### src/rtl/icache_pkg.sv
// rtl/icache_pkg.sv - shared constants, types and address helpers for the icache tag path
package icache_pkg;

  localparam int ADDR_W = 32;
  localparam int IDX_W  = 6;
  localparam int OFF_W  = 3;
  localparam int TAG_W  = 23;
  localparam int SETS   = 1 << IDX_W;

  typedef enum logic [2:0] {
    ST_IDLE,
    ST_LOOKUP,
    ST_MISS_REQ,
    ST_MISS_WAIT,
    ST_FILL_WR
  } state_e;

  typedef struct packed {
    logic             v1;
    logic [TAG_W-1:0] tag1;
    logic             v0;
    logic [TAG_W-1:0] tag0;
  } tag_entry_t;

  function automatic logic [IDX_W-1:0] addr_idx(input logic [ADDR_W-1:0] addr);
    return addr[OFF_W +: IDX_W];
  endfunction

  function automatic logic [TAG_W-1:0] addr_tag(input logic [ADDR_W-1:0] addr);
    return addr[ADDR_W-1 -: TAG_W];
  endfunction

endpackage

### src/rtl/icache_tag_cmp.sv
// rtl/icache_tag_cmp.sv - 2-way tag compare with hit-way and victim selection
module icache_tag_cmp
  import icache_pkg::*;
(
  input  tag_entry_t       entry,
  input  logic [TAG_W-1:0] tag,
  input  logic             lru_way,
  output logic             hit,
  output logic             hit_way,
  output logic             victim
);

  logic hit0;
  logic hit1;

  assign hit0 = entry.v0 && (entry.tag0 == tag);
  assign hit1 = entry.v1 && (entry.tag1 == tag);
  assign hit  = hit0 | hit1;

  // way0 wins when both ways match
  assign hit_way = ~hit0;

  // fill invalid ways first, way0 preferred, before falling back to LRU
  assign victim = !entry.v0 ? 1'b0 :
                  !entry.v1 ? 1'b1 : lru_way;

endmodule

### src/rtl/icache_tag_ctrl.sv
// rtl/icache_tag_ctrl.sv - icache tag lookup/refill controller driving the tag SRAM port
// Optional perf counters enabled by ICACHE_TAG_PERF_EN.
module icache_tag_ctrl
  import icache_pkg::*;
(
  input  logic              clk0,
  input  logic              rst_aL,
  input  logic              req_valid,
  output logic              req_ready,
  input  logic [ADDR_W-1:0] req_addr,
  output logic              resp_valid,
  output logic              resp_hit,
  output logic              resp_way,
  output logic [IDX_W-1:0]  resp_idx,
  output logic              refill_req_valid,
  input  logic              refill_req_ready,
  output logic [ADDR_W-1:0] refill_req_addr,
  input  logic              refill_done,
  output logic              tag_csb0,
  output logic              tag_web0,
  output logic [1:0]        tag_wmask0,
  output logic [IDX_W-1:0]  tag_addr0,
  output logic [47:0]       tag_din0,
  input  logic [47:0]       tag_dout0
`ifdef ICACHE_TAG_PERF_EN
  ,
  output logic [31:0]       perf_hit_cnt,
  output logic [31:0]       perf_miss_cnt
`endif
);

  state_e           state_q;
  state_e           state_d;
  logic [TAG_W-1:0] tag_q;
  logic [IDX_W-1:0] idx_q;
  logic             victim_q;
  logic [SETS-1:0]  lru_q;

  tag_entry_t rd_entry;
  logic       cmp_hit;
  logic       cmp_way;
  logic       cmp_victim;
  logic       unused_offset;

  assign rd_entry      = tag_entry_t'(tag_dout0);
  assign unused_offset = ^req_addr[OFF_W-1:0];

  icache_tag_cmp u_cmp (
    .entry   (rd_entry),
    .tag     (tag_q),
    .lru_way (lru_q[idx_q]),
    .hit     (cmp_hit),
    .hit_way (cmp_way),
    .victim  (cmp_victim)
  );

  always_ff @(posedge clk0 or negedge rst_aL) begin
    if (!rst_aL) state_q <= ST_IDLE;
    else         state_q <= state_d;
  end

  always_comb begin
    state_d    = state_q;
    req_ready  = 1'b0;
    tag_csb0   = 1'b1;
    tag_web0   = 1'b1;
    tag_wmask0 = 2'b00;
    tag_addr0  = idx_q;
    tag_din0   = '0;
    case (state_q)
      ST_IDLE: begin
        // SRAM read is launched on the same edge that accepts the request
        req_ready = 1'b1;
        tag_csb0  = !req_valid;
        tag_addr0 = addr_idx(req_addr);
        if (req_valid) state_d = ST_LOOKUP;
      end
      ST_LOOKUP:    state_d = cmp_hit ? ST_IDLE : ST_MISS_REQ;
      ST_MISS_REQ:  if (refill_req_ready) state_d = ST_MISS_WAIT;
      ST_MISS_WAIT: if (refill_done) state_d = ST_FILL_WR;
      ST_FILL_WR: begin
        tag_csb0   = 1'b0;
        tag_web0   = 1'b0;
        tag_wmask0 = victim_q ? 2'b10 : 2'b01;
        tag_din0   = {1'b1, tag_q, 1'b1, tag_q};
        state_d    = ST_IDLE;
      end
      default: state_d = ST_IDLE;
    endcase
  end

  always_ff @(posedge clk0 or negedge rst_aL) begin
    if (!rst_aL) begin
      tag_q            <= '0;
      idx_q            <= '0;
      victim_q         <= 1'b0;
      lru_q            <= '0;
      resp_valid       <= 1'b0;
      resp_hit         <= 1'b0;
      resp_way         <= 1'b0;
      resp_idx         <= '0;
      refill_req_valid <= 1'b0;
      refill_req_addr  <= '0;
    end else begin
      resp_valid <= 1'b0;
      case (state_q)
        ST_IDLE: begin
          if (req_valid) begin
            tag_q <= addr_tag(req_addr);
            idx_q <= addr_idx(req_addr);
          end
        end
        ST_LOOKUP: begin
          if (cmp_hit) begin
            resp_valid   <= 1'b1;
            resp_hit     <= 1'b1;
            resp_way     <= cmp_way;
            resp_idx     <= idx_q;
            lru_q[idx_q] <= ~cmp_way;
          end else begin
            victim_q         <= cmp_victim;
            refill_req_valid <= 1'b1;
            refill_req_addr  <= {tag_q, idx_q, {OFF_W{1'b0}}};
          end
        end
        ST_MISS_REQ: begin
          if (refill_req_ready) refill_req_valid <= 1'b0;
        end
        ST_FILL_WR: begin
          resp_valid   <= 1'b1;
          resp_hit     <= 1'b0;
          resp_way     <= victim_q;
          resp_idx     <= idx_q;
          lru_q[idx_q] <= ~victim_q;
        end
        default: ;
      endcase
    end
  end

`ifdef ICACHE_TAG_PERF_EN
  always_ff @(posedge clk0 or negedge rst_aL) begin
    if (!rst_aL) begin
      perf_hit_cnt  <= '0;
      perf_miss_cnt <= '0;
    end else if (state_q == ST_LOOKUP) begin
      if (cmp_hit) perf_hit_cnt  <= perf_hit_cnt + 32'd1;
      else         perf_miss_cnt <= perf_miss_cnt + 32'd1;
    end
  end
`endif

endmodule

### config.mk
export PLATFORM = asap7
export DESIGN_NAME = icache_tag_ctrl
export DESIGN_NICKNAME = d
export VERILOG_FILES = /design/src/rtl/icache_pkg.sv /design/src/rtl/icache_tag_cmp.sv /design/src/rtl/icache_tag_ctrl.sv
export SDC_FILE = /design/constraint.sdc
export NUM_CORES = 1
export LEC_CHECK = 0
export BUFFER_PORTS_ARGS = -buffer_cell BUFx3_ASAP7_75t_R
export CAP_MARGIN = 20
export CORE_MARGIN = 1.5
export CORE_UTILIZATION = 32
export CORNER = WC
export CTS_CLUSTER_SIZE = 30
export DETAILED_ROUTE_END_ITERATION = 12
export PLACE_DENSITY = 0.51
export SYNTH_ARGS = -nofsm -noshare
export SYNTH_HDL_FRONTEND = slang
export SYNTH_SLANG_ARGS = --single-unit
### constraint.sdc
# times in ps, capacitances in fF
create_clock -name clk0 -period 560 [get_ports clk0]
set_input_delay 28 -clock clk0 [delete_from_list [all_inputs] [get_ports clk0]]
set_output_delay 28 -clock clk0 [all_outputs]
set_load 3 [all_outputs]
# Word-level counts from Yosys, hierarchy flattened
# Cells that the tools add are included.
[totals]
regBits = 136
output_inout_bits = 101
elab_cells = 73
[classes]
n_lt_le_gt_ge = 2
eq_ne = 11
mux = 33
bitwise_logic = 4
n_reduce_logical = 12
[op_table]
columns = ["operator", "n"]
rows = [
  ["64-bit bitwise mux", 2],
  ["64-bit case mux with 2 select lines", 1],
  ["64-bit 2-to-1 mux", 1],
  ["48-bit 2-to-1 mux", 1],
  ["23-bit == test", 2],
  ["6-bit 2-to-1 mux", 2],
  ["3-bit case mux with 4 select lines", 1],
  ["6-bit case mux with 2 select lines", 1],
  ["1-bit 2-to-1 mux", 11],
  ["2-bit inequality test (second input constant)", 5],
  ["1-bit case mux with 2 select lines", 5],
  ["3-bit 2-to-1 mux", 3],
  ["6-bit by 7-bit < comparator with 1-bit output (second input constant)", 1],
  ["1-bit binary-select mux with 6-bit select", 1],
  ["1-bit demux with 6-bit select", 1],
  ["3-bit by 2-bit == test with 1-bit output (second input constant)", 2],
  ["6-bit by 1-bit >= comparator with 1-bit output (second input constant)", 1],
  ["2-bit 2-to-1 mux", 3],
  ["2-bit AND reduction", 3],
  ["3-bit AND reduction", 2],
  ["2-bit nonzero test", 2],
  ["3-bit by 1-bit == test with 1-bit output (second input constant)", 1],
  ["3-bit == test (second input constant)", 1],
  ["1-bit logical AND", 3],
  ["other kinds (4)", 6],
]

# Longest topological paths before layout
# Gate-level depths: netlist of the first run.
[depth]
ltp_word = 7
mapped_depth = 11
depth_no_buf = 7

# Modules after synthesis
# Synthesis of the first run repeated with hierarchy kept, for this count alone.
[unflattened]
hier_cells = 906
area_unflattened_um2 = 120.577
[by_module_without_submodules]
columns = ["module", "instances", "cells_per_inst", "area_each_um2", "seq_area_each_um2"]
rows = [
  ["icache_tag_ctrl", 1, 817, 110.852, 51.555],
  ["icache_tag_cmp", 1, 89, 9.725, 0.000],
]

# Worst setup path after synthesis of the first run
# No wires, ideal clock.
[synth_timing]
kind = "reg2reg"
startpoint = "register tag_q[0]"
endpoint = "register lru_q[6]"
setup_ps = 37.4
arrival_time_ps = 498.2
slack_ps = 24.5
path_stages_with_launch = 11
path_buffers = 3
path_cell_list = "DFFASRHQNx1 > XOR2x2 > AND4x1 > AND5x1 > AND4x1 > AO211x2 > BUFx6f > BUFx12f > BUFx12f > NAND2x2 > AOI21x1"
[synth_between]
elab_chain_len = 5
word_cells_on_any_way = 10
classes_between = "eq/ne: 3; mux: 3; bitwise: 1; reduce/logical: 3"
[synth_rtl]
columns = ["element", "line_no", "source"]
rows = [
  ["start, declared", "icache_tag_ctrl.sv:34", "logic [TAG_W-1:0] tag_q;"],
  ["start signal, assigned", "icache_tag_ctrl.sv:109", "tag_q <= addr_tag(req_addr);"],
  ["23-bit == test (on tied branches)", "icache_tag_cmp.sv:16, icache_tag_cmp.sv:17", ""],
  ["1-bit logical AND (on tied branches)", "icache_tag_cmp.sv:16, icache_tag_cmp.sv:17", ""],
  ["64-bit bitwise mux or 1-bit OR (tied branches)", "icache_tag_ctrl.sv:119, icache_tag_cmp.sv:18", ""],
  ["64-bit 2-to-1 mux or 2-bit inequality test (tied branches)", "-", ""],
  ["64-bit case mux with 2 select lines or 2-bit AND reduction (tied branches)", "-", ""],
  ["end signal, assigned by index", "icache_tag_ctrl.sv:119", "lru_q[idx_q] <= ~cmp_way;"],
  ["end signal, assigned by index", "icache_tag_ctrl.sv:134", "lru_q[idx_q] <= ~victim_q;"],
  ["end, declared", "icache_tag_ctrl.sv:37", "logic [SETS-1:0] lru_q;"],
]
# Parallel ways exist; a longest one is shown, timed or not. The select of a mux whose other input is x is not followed.
# A chain may end at the register's enable or synchronous reset.

# Final worst setup path of the first run
[layout_timing]
startpoint = "register tag_q[22]"
endpoint = "register lru_q[15]"
# The elaborated chain is that of the path after synthesis.

==> results of run 1 <==
-- metrics by stage --
stage          TNS [ps]  instance area [um2]
2_1_floorplan         0                136.0
3_3_place_gp     -162.2                154.2
3_5_place_dp     -202.0                154.2
4_1_cts          -126.5                169.1
5_1_grt          -588.6                171.9
6_report         -54.48                171.9
-- cells by family (layout without fill, tap and decap cells) --
kind of cell / Yosys count / in the layout / share of synthesized area (%)
AND/OR/NAND/NOR: 375 / 375 / 27.78
buffers and inverters: 175 / 511 / 10.28
AO/OA/AOI/OAI: 222 / 222 / 19.85
other: 2 / 139 / 0.06728
XOR/XNOR: 19 / 19 / 2.377
flip-flops: 136 / 136 / 39.65
-- cell type report --
class                   count  share of cell area [%]
multi-input cells         616                   37.98
flip-flops and latches    136                   29.99
repair buffers            419                   21.59
tie cells                 139                   3.537
well taps                 148                   2.511
clock buffers              19                   2.180
inverters                  60                   1.535
clock inverters            13                  0.6786
-- critical path, cell delays in order, from the launching register on --
cell and delay, ps:
DFFASRHQNx1 99, BUFx6f 41, AOI22x1 21, AND5x1 65
AND5x1 64, AND4x1 59, AO211x2 58, BUFx12f 40
BUFx6f 38, AND3x1 44, AOI21x1 16
-- layout by cell type (no fill, tap or decap), types with 2 or more instances in the layout --
cell,count
BUFx12f,9
AND4x1,36
AO22x1,2
AO21x1,50
BUFx3,187
XOR2x1,3
NAND2x1,54
BUFx10,17
NAND3x1,9
BUFx8,2
INVx5,4
XOR2x2,16
INVx3,4
OA22x2,28
NOR2x1,111
BUFx2,193
INVx4,4
OR3x1,14
AOI22x1,8
BUFx4f,2
OAI22x1,12
OA211x2,9
TIELOx1,3
TIEHIx1,136
NAND2x2,31
AND3x1,82
OR2x2,14
INVx1,59
OR4x1,4
DFFASRHQNx1,136
AOI21x1,83
OA21x2,23
AND2x2,8
BUFx6f,26
AND5x1,10
-- sequential cells by signal, indices dropped and copies added (netlist names), 3 cells and up --
register and count:
tag_q 23, refill_req_addr 29, state_q 3, resp_idx 6
idx_q 6, lru_q 64
-- power by group --
group,internal (mW),total (mW),switching (mW)
Combinational,0.386,0.779,0.392
Sequential,0.334,0.405,0.0706
Clock,0.119,0.219,0.100
-- metal layers --
layer	vias to the layer above	global-route usage, %	part of all wire, %
M1	3911	-	-
M5	0	3.247	5.1
M3	503	15.52	47
M4	131	3.188	8.6
M2	5815	17.92	39
M6	0	0	0
M7	-	0	0
-- what timing repair did --
action	in CTS	in global routing
hold buffers	126	6
pin swaps	0	9
endpoints found under the hold margin	107	6
setup buffers	3	9
gates cloned	0	2
endpoints found under the setup margin	78	99
-- worst paths after layout --
path	from	to	cells after the start
setup / recovery	tag_q[22]	lru_q[15]	10
hold / removal	tag_dout0[47]	victim_q	4
setup reg to reg	tag_q[22]	lru_q[15]	10
hold reg to reg	lru_q[34]	lru_q[34]	1
max in group asynchronous	rst_aL	refill_req_addr[13]	5
min in group asynchronous	rst_aL	tag_q[21]	5
==> metrics, run 1 <==
status complete, but fails checks; violated checks negative setup slack; post-detail-place hpwl 2713 um; number of routed nets with antenna violations 0; final hold slack 7.415 ps; Avg Synthesized Cell Area 0.1400 um2; largest net degree at the start of global routing 73; clock sink total 136; YS warnings 1; number of inserted diodes 0; Total Die Area 536.2 um2; RSZ-0062 raised after global routing yes; sequential-to-total area share from yosys stat 39.65%; standard cell core area 402.4 um2; FMAX 1774 MHz; area of combinational cells with multiple inputs 65.27 um2; FF+latch count, synth 136; Final Critical Period 563.8 ps; library cell with the highest instance count after synthesis DFFASRHQNx1; clock-pin slew on the worst setup and hold paths 23 ps; filler instances 2093; final non-filler cell total 1550; area delta synth->final 32.19%; vias post-DR 10360; vertical die dimension 23.16 um; power per standard cell area 8166 nW/um2; count of pins over their slew limit 0; router iterations before antenna repair 4; setup slack at placement -8.526 ps; post-route M2 wirelength 1392 um; Max H-tree Level 4; kind of start point of the critical path flip-flop; final period utilization 100.7%; number of distinct library cell variants in the gate-level netlist after synthesis 37; PnR worst setup slack -3.843 ps; routed wirelength normalized by instance count 2.308 um; standard-cell row count 74; maximum net fanout on the critical path 11; commonest register cell after synthesis DFFASRHQNx1; TritonCTS Buffers 17; CP Class flip-flop to flip-flop; area occupied by registers 51.55 um2; required time of the worst setup path 675 ps; capturing element type of the critical path flip-flop; total track usage 8.107%; Nets 1474; most numerous cell types in the synthesized netlist DFFASRHQNx1 (136), NOR2x1 (111), AOI21x1 (83); vias in the first global route 9660; Worst-Margin Slew 179.9 ps; sum of M3 wire segment lengths after detailed routing 1694 um; clock tree from TritonCTS done; cell leakage power 1984 nW; M4 routed WL 307 um; Max clock buf depth 2; Core Util, Final 42.71%; insertion delay to the later sink of the worst-skew pair 129 ps; # Max-Cap Violations 0; total chip power 1.404 mW; post-route DRC violation count 0; fraction of registers with async set or reset after synthesis 100.0%; maximum resistive drop on vdd 2.241 mV; kind of path behind the tightest hold check primary input to flip-flop; initial standard-cell utilization of the core 32.31%; final setup fails 31; Worst EP arrival 678 ps; first-pass GRT wire length 5400 um; area share of the largest cell type after synthesis 39.65%; instance count of the mapped netlist 929; Port Buffers 179; Top Ports 186; Post-Synthesis Cell Area 130.0 um2; Hold Violations, Final 0; largest cells by area after synthesis DFFASRHQNx1 (40%), NOR2x1 (7.5%), AOI21x1 (7.4%); headroom to the max-slew limit 43.78%; placed instance count 1372; width of the die 23.16 um; Root Buffer Master BUFx4; remaining global-route overflow 0; Detailed Route WL 3578 um; final weighted congestion in routability-driven placement 0.5664; skew final 9.133 ps; fraction of final layout cells sized beyond drive strength 1 41.87%; vias per std cell 6.684; Synth area leader DFFASRHQNx1; Detailed Route Iter0 Violations 195; worst setup slack for register-to-register paths -4 ps
(Power assumes the default switching activity.)
==> run 2: changes to the inputs <==
--- a/config.mk
+++ b/config.mk
@@ -5,7 +5,7 @@
 export SDC_FILE = /design/constraint.sdc
 export NUM_CORES = 1
 export LEC_CHECK = 0
-export BUFFER_PORTS_ARGS = -buffer_cell BUFx3_ASAP7_75t_R
+export BUFFER_PORTS_ARGS = -buffer_cell BUFx2_ASAP7_75t_R
 export CAP_MARGIN = 20
 export CORE_MARGIN = 1.5
 export CORE_UTILIZATION = 32
==> run 2 against run 1 <==
  * The run still ends with negative setup slack unresolved
  * Count of clock-buffer cells in the layout grew 6
  * Via count increased by 0.88%
  * Non-clock buffer count grew 7
==> metrics, run 2 (synthesis results as in run 1) <==
Nets 1481; routed wirelength normalized by instance count 2.311 um; standard-cell row count 74; Detailed Route Iter0 Violations 175; vertical die dimension 23.16 um; insertion delay to the later sink of the worst-skew pair 129 ps; final setup fails 20; vias in the first global route 9792; power per standard cell area 8238 nW/um2; CP Class flip-flop to flip-flop; Worst EP arrival 679 ps; Max H-tree Level 4; Port Buffers 179; worst path buffer plus inverter count 3; clock sink total 136; Regs by FF count lru_q: 64 flops, refill_req_addr: 29 flops, tag_q: 23 flops; width of the die 23.16 um; vias per std cell 6.712; first-pass GRT wire length 5402 um; M4 routed WL 345 um; kind of start point of the critical path flip-flop; skew final 8.732 ps; Fin Setup TNS -50.34 ps; final non-filler cell total 1557; status complete, but fails checks; remaining global-route overflow 0; Top Ports 186; maximum net fanout on the critical path 10; number of routed nets with antenna violations 0; post-detail-place hpwl 2752 um; max FFs per register 64; PnR worst setup slack -4.637 ps; clock-pin slew on the worst setup and hold paths 23 ps; vias post-DR 10450; # Max-Cap Violations 0; biggest cell delay along the critical path 99 ps; post-route M2 wirelength 1365 um; filler instances 2153; headroom to the max-slew limit 45.09%; initial standard-cell utilization of the core 32.31%; Total Die Area 536.2 um2; slowest stage cell, crit path DFFASRHQNx1; cell leakage power 1937 nW; count of pins over their slew limit 0; maximum resistive drop on vdd 2.705 mV; capturing element type of the critical path flip-flop; router iterations before antenna repair 4; placed instance count 1392; most common cell after layout, fill and taps aside BUFx2; Max clock buf depth 2; number of inserted diodes 0; highest-count cells in the layout ignoring fill and taps BUFx2 (366), DFFASRHQNx1 (136), TIEHIx1 (136); FMAX 1771 MHz; required time of the worst setup path 675 ps; largest net degree at the start of global routing 57; CP Cell Sequence BUFx6f -> AOI22x1 -> AND5x1 -> AND5x1 -> AND4x1 -> AO211x2 -> BUFx6f -> BUFx12f -> AND3x1 -> AOI21x1; kind of path behind the tightest hold check primary input to async pin; cell family with the largest share of critical-path delay simple AND/OR/NAND/NOR gates; TritonCTS Buffers 17; final weighted congestion in routability-driven placement 0.5698; post-route DRC violation count 0; Root Buffer Master BUFx4; clock tree from TritonCTS done; violated checks negative setup slack; sum of M3 wire segment lengths after detailed routing 1712 um; Detailed Route WL 3598 um; standard cell core area 402.4 um2; area delta synth->final 31.54%; Final Critical Period 564.6 ps; Hold Violations, Final 0; fraction of final layout cells sized beyond drive strength 1 42.51%; Core Util, Final 42.50%; final period utilization 100.8%; register containing the most flip-flops in the final layout lru_q; Worst-Margin Slew 175.7 ps; RSZ-0062 raised after global routing yes; total track usage 8.110%
## run 2: changes by cell type in the layout (fill, tap and decap cells not counted), sizes merged
| cell | before | now |
|---|---|---|
| INV | 73 | 67 |
| BUF | 438 | 451 |
## run 2: final timing paths
path,from,endpoint,slack (ps),cells past startpoint
setup / recovery,tag_q[22],lru_q[46],-5,10
hold / removal,rst_aL,lru_q[18],7,5
setup reg to reg,tag_q[22],lru_q[46],-5,10
hold reg to reg,lru_q[44],lru_q[44],83,1
max in group asynchronous,rst_aL,refill_req_addr[6],483,5
min in group clk0,req_addr[4],idx_q[1],9,5
## run 2: final cells by class
class	instances	area [um2]	share of cell area, %
multi-input cells	616	65.57	38.33
tie cells	139	6.080	3.555
flip-flops and latches	136	51.55	30.14
clock buffers	25	4.680	2.736
repair buffers	426	35.55	20.78
well taps	148	4.316	2.523
clock inverters	7	0.6561	0.3836
inverters	60	2.639	1.543
## run 2: worst min-delay path, delay by kind of cell
kind                   cells  cell delay, ps
buffers and inverters      5             153
## run 2: metal layers
| metal | global-route usage, % | part of all wire (%) |
|---|---|---|
| M6 | 0 | 0 |
| M7 | 0 | 0 |
| M2 | 17.86 | 38 |
| M3 | 15.74 | 48 |
| M5 | 3.075 | 4.9 |
| M4 | 3.138 | 9.6 |
## run 2: through the flow
step           hold WS [ps]  setup slack [ps]  power (mW)  instance area (um2)
2_1_floorplan       -0.2478             24.46      0.9438                136.0
3_3_place_gp          55.50            -8.948       1.107                153.0
3_5_place_dp          55.17            -11.99       1.109                153.0
4_1_cts              0.4195            -3.950       1.395                168.0
5_1_grt             -0.4465            -17.41       1.465                171.0
6_report              7.270            -4.637       1.409                171.0
## run 2: what timing repair did
item                                    4_1_cts  5_1_grt
cloned                                        0        1
endpoints found under the setup margin      121      144
hold buffers                                104        6
hold endpoints to repair                     91        6
setup buffers                                 8       14
pin swaps                                     3       12
## run 2: where the power goes
group / switching, mW / leakage (nW) / internal (mW)
Sequential: 0.0652 / 366 / 0.334
Clock: 0.0947 / 106 / 0.139
Combinational: 0.400 / 1470 / 0.374
Total: 0.560 / 1940 / 0.847
==> run 3: changes to the inputs <==
--- a/config.mk
+++ b/config.mk
@@ -13,6 +13,7 @@
 export CTS_CLUSTER_SIZE = 30
 export DETAILED_ROUTE_END_ITERATION = 12
 export PLACE_DENSITY = 0.51
+export SETUP_SLACK_MARGIN = 50.0
 export SYNTH_ARGS = -nofsm -noshare
 export SYNTH_HDL_FRONTEND = slang
 export SYNTH_SLANG_ARGS = --single-unit
==> run 3 against run 2 <==
  * The flow still finishes with violations (negative setup slack)
  * Flip-flop and latch count unchanged
  * Count of clock-buffer cells in the layout decreased by 6
  * Hold slack improved by 7.5 ps
  * Critical endpoint is now lru_q[47]
  * Largest power group unchanged
==> metrics, run 3 (synthesis results as in run 1) <==
initial standard-cell utilization of the core 32.31%; routed wirelength normalized by instance count 2.305 um; Max H-tree Level 4; cell occurring most often along the worst timing path AND4x1; Root Buffer Master BUFx4; clock tree from TritonCTS done; total chip power 1.417 mW; Max clock buf depth 2; max FFs per register 64; remaining global-route overflow 0; router iterations before antenna repair 4; vertical die dimension 23.16 um; highest-count cells in the layout ignoring fill and taps BUFx2 (391), DFFASRHQNx1 (136), TIEHIx1 (136); biggest cell delay along the critical path 121 ps; Worst-Margin Slew 208.7 ps; CP Cell Sequence XOR2x2 -> AND4x1 -> AND5x1 -> AND4x1 -> AO211x2 -> BUFx6f -> BUFx4f -> NAND2x1 -> AOI21x1; first-pass GRT wire length 5515 um; TritonCTS Buffers 17; cell leakage power 1977 nW; register containing the most flip-flops in the final layout lru_q; clock-pin slew on the worst setup and hold paths 25 ps; capturing element type of the critical path flip-flop; largest net degree at the start of global routing 67; maximum net fanout on the critical path 10; Total Die Area 536.2 um2; FMAX 1766 MHz; # Max-Cap Violations 0; final hold slack 14.78 ps; most common cell after layout, fill and taps aside BUFx2; Nets 1524; Hold Violations, Final 0; Worst EP arrival 664 ps; vias in the first global route 9929; RSZ-0062 raised after global routing yes; Final Critical Period 566.2 ps; Regs by FF count lru_q: 64 flops, refill_req_addr: 29 flops, tag_q: 23 flops; post-detail-place hpwl 2723 um; filler instances 2102; number of inserted diodes 0; PnR worst setup slack -6.187 ps; Detailed Route WL 3686 um; Detailed Route Iter0 Violations 167; kind of start point of the critical path flip-flop; standard cell core area 402.4 um2; Core Util, Final 43.48%; Port Buffers 179; violated checks negative setup slack; clock sink total 136; fraction of final layout cells sized beyond drive strength 1 45.55%; total track usage 8.404%; headroom to the max-slew limit 34.77%; number of routed nets with antenna violations 0; vias post-DR 10720; CP Class flip-flop to flip-flop; final setup fails 32; count of pins over their slew limit 0; insertion delay to the later sink of the worst-skew pair 138 ps; vias per std cell 6.705; area delta synth->final 34.56%; standard-cell row count 74; power per standard cell area 8099 nW/um2; final period utilization 101.1%; final weighted congestion in routability-driven placement 0.5721; width of the die 23.16 um; skew final 13.29 ps; required time of the worst setup path 658 ps; post-route DRC violation count 0; slowest stage cell, crit path DFFASRHQNx1; status complete, but fails checks; maximum resistive drop on vdd 2.199 mV; Top Ports 186; kind of path behind the tightest hold check primary input to flip-flop
[run 3: final timing paths]
kind	depth (start not counted)	end	startpoint	slack, ps
setup / recovery	9	lru_q[47]	tag_q[0]	-6
hold / removal	6	refill_req_valid	refill_req_ready	15
setup reg to reg	9	lru_q[47]	tag_q[0]	-6
hold reg to reg	1	lru_q[19]	lru_q[19]	82
max in group asynchronous	5	lru_q[23]	rst_aL	466
min in group asynchronous	5	lru_q[16]	rst_aL	17
[run 3: power by group]
group / internal (mW) / switching (mW)
Clock: 0.116 / 0.103
Sequential: 0.334 / 0.0659
Combinational: 0.388 / 0.408
Total: 0.838 / 0.577
[run 3: what timing repair did]
item                       in CTS  in global routing
hold buffers                  140                  0
pin swaps                      25                  7
gates cloned                    4                  2
setup endpoints to repair     159                158
hold endpoints to repair       81                  0
setup buffers                  23                 16
[run 3: metrics by stage]
step | instances | TNS [ps] | cell area [um2] | worst slack [ps]
after floorplan | 1066 | 0 | 137.1 | 32.98
after global placement | 1383 | -58.99 | 153.3 | -10.44
after detailed placement | 1383 | -100.9 | 153.3 | -16.37
after CTS | 1581 | -100.8 | 172.3 | -6.990
after global routing | 1599 | -867.1 | 175.0 | -18.53
final | 1599 | -89.53 | 175.0 | -6.187
[run 3: worst max-delay path: cells and delay by family, from the launching register on]
kind	cells	cell delay, ps
and+or+nand+nor	4	173
buffers and inverters	2	84
AOI/OAI and AO/OA	2	73
xor gates and xnor gates	1	66
DFF	1	121
[run 3: layer usage]
| layer | GRT usage [%] | wire (um) | part of all wire [%] | up-vias |
|---|---|---|---|---|
| M6 | 0 | 0 | 0 | 0 |
| M4 | 4.111 | 366 | 9.9 | 128 |
| M1 | - | - | - | 4006 |
| M3 | 16.28 | 1771 | 48 | 530 |
| M7 | 0 | 0 | 0 | - |
| M2 | 18.01 | 1399 | 38 | 6057 |
| M5 | 2.911 | 147 | 4.0 | 0 |
[run 3: cell type report]
type	count	area [um2]	area share [%]
multi-input combinational	616	66.76	38.16
sequential	136	51.55	29.47
timing repair buffer	469	38.75	22.15
tie	139	6.080	3.475
tap	148	4.316	2.467
clock buffer	19	3.645	2.083
inverter	60	2.683	1.533
clock inverter	12	1.166	0.6667
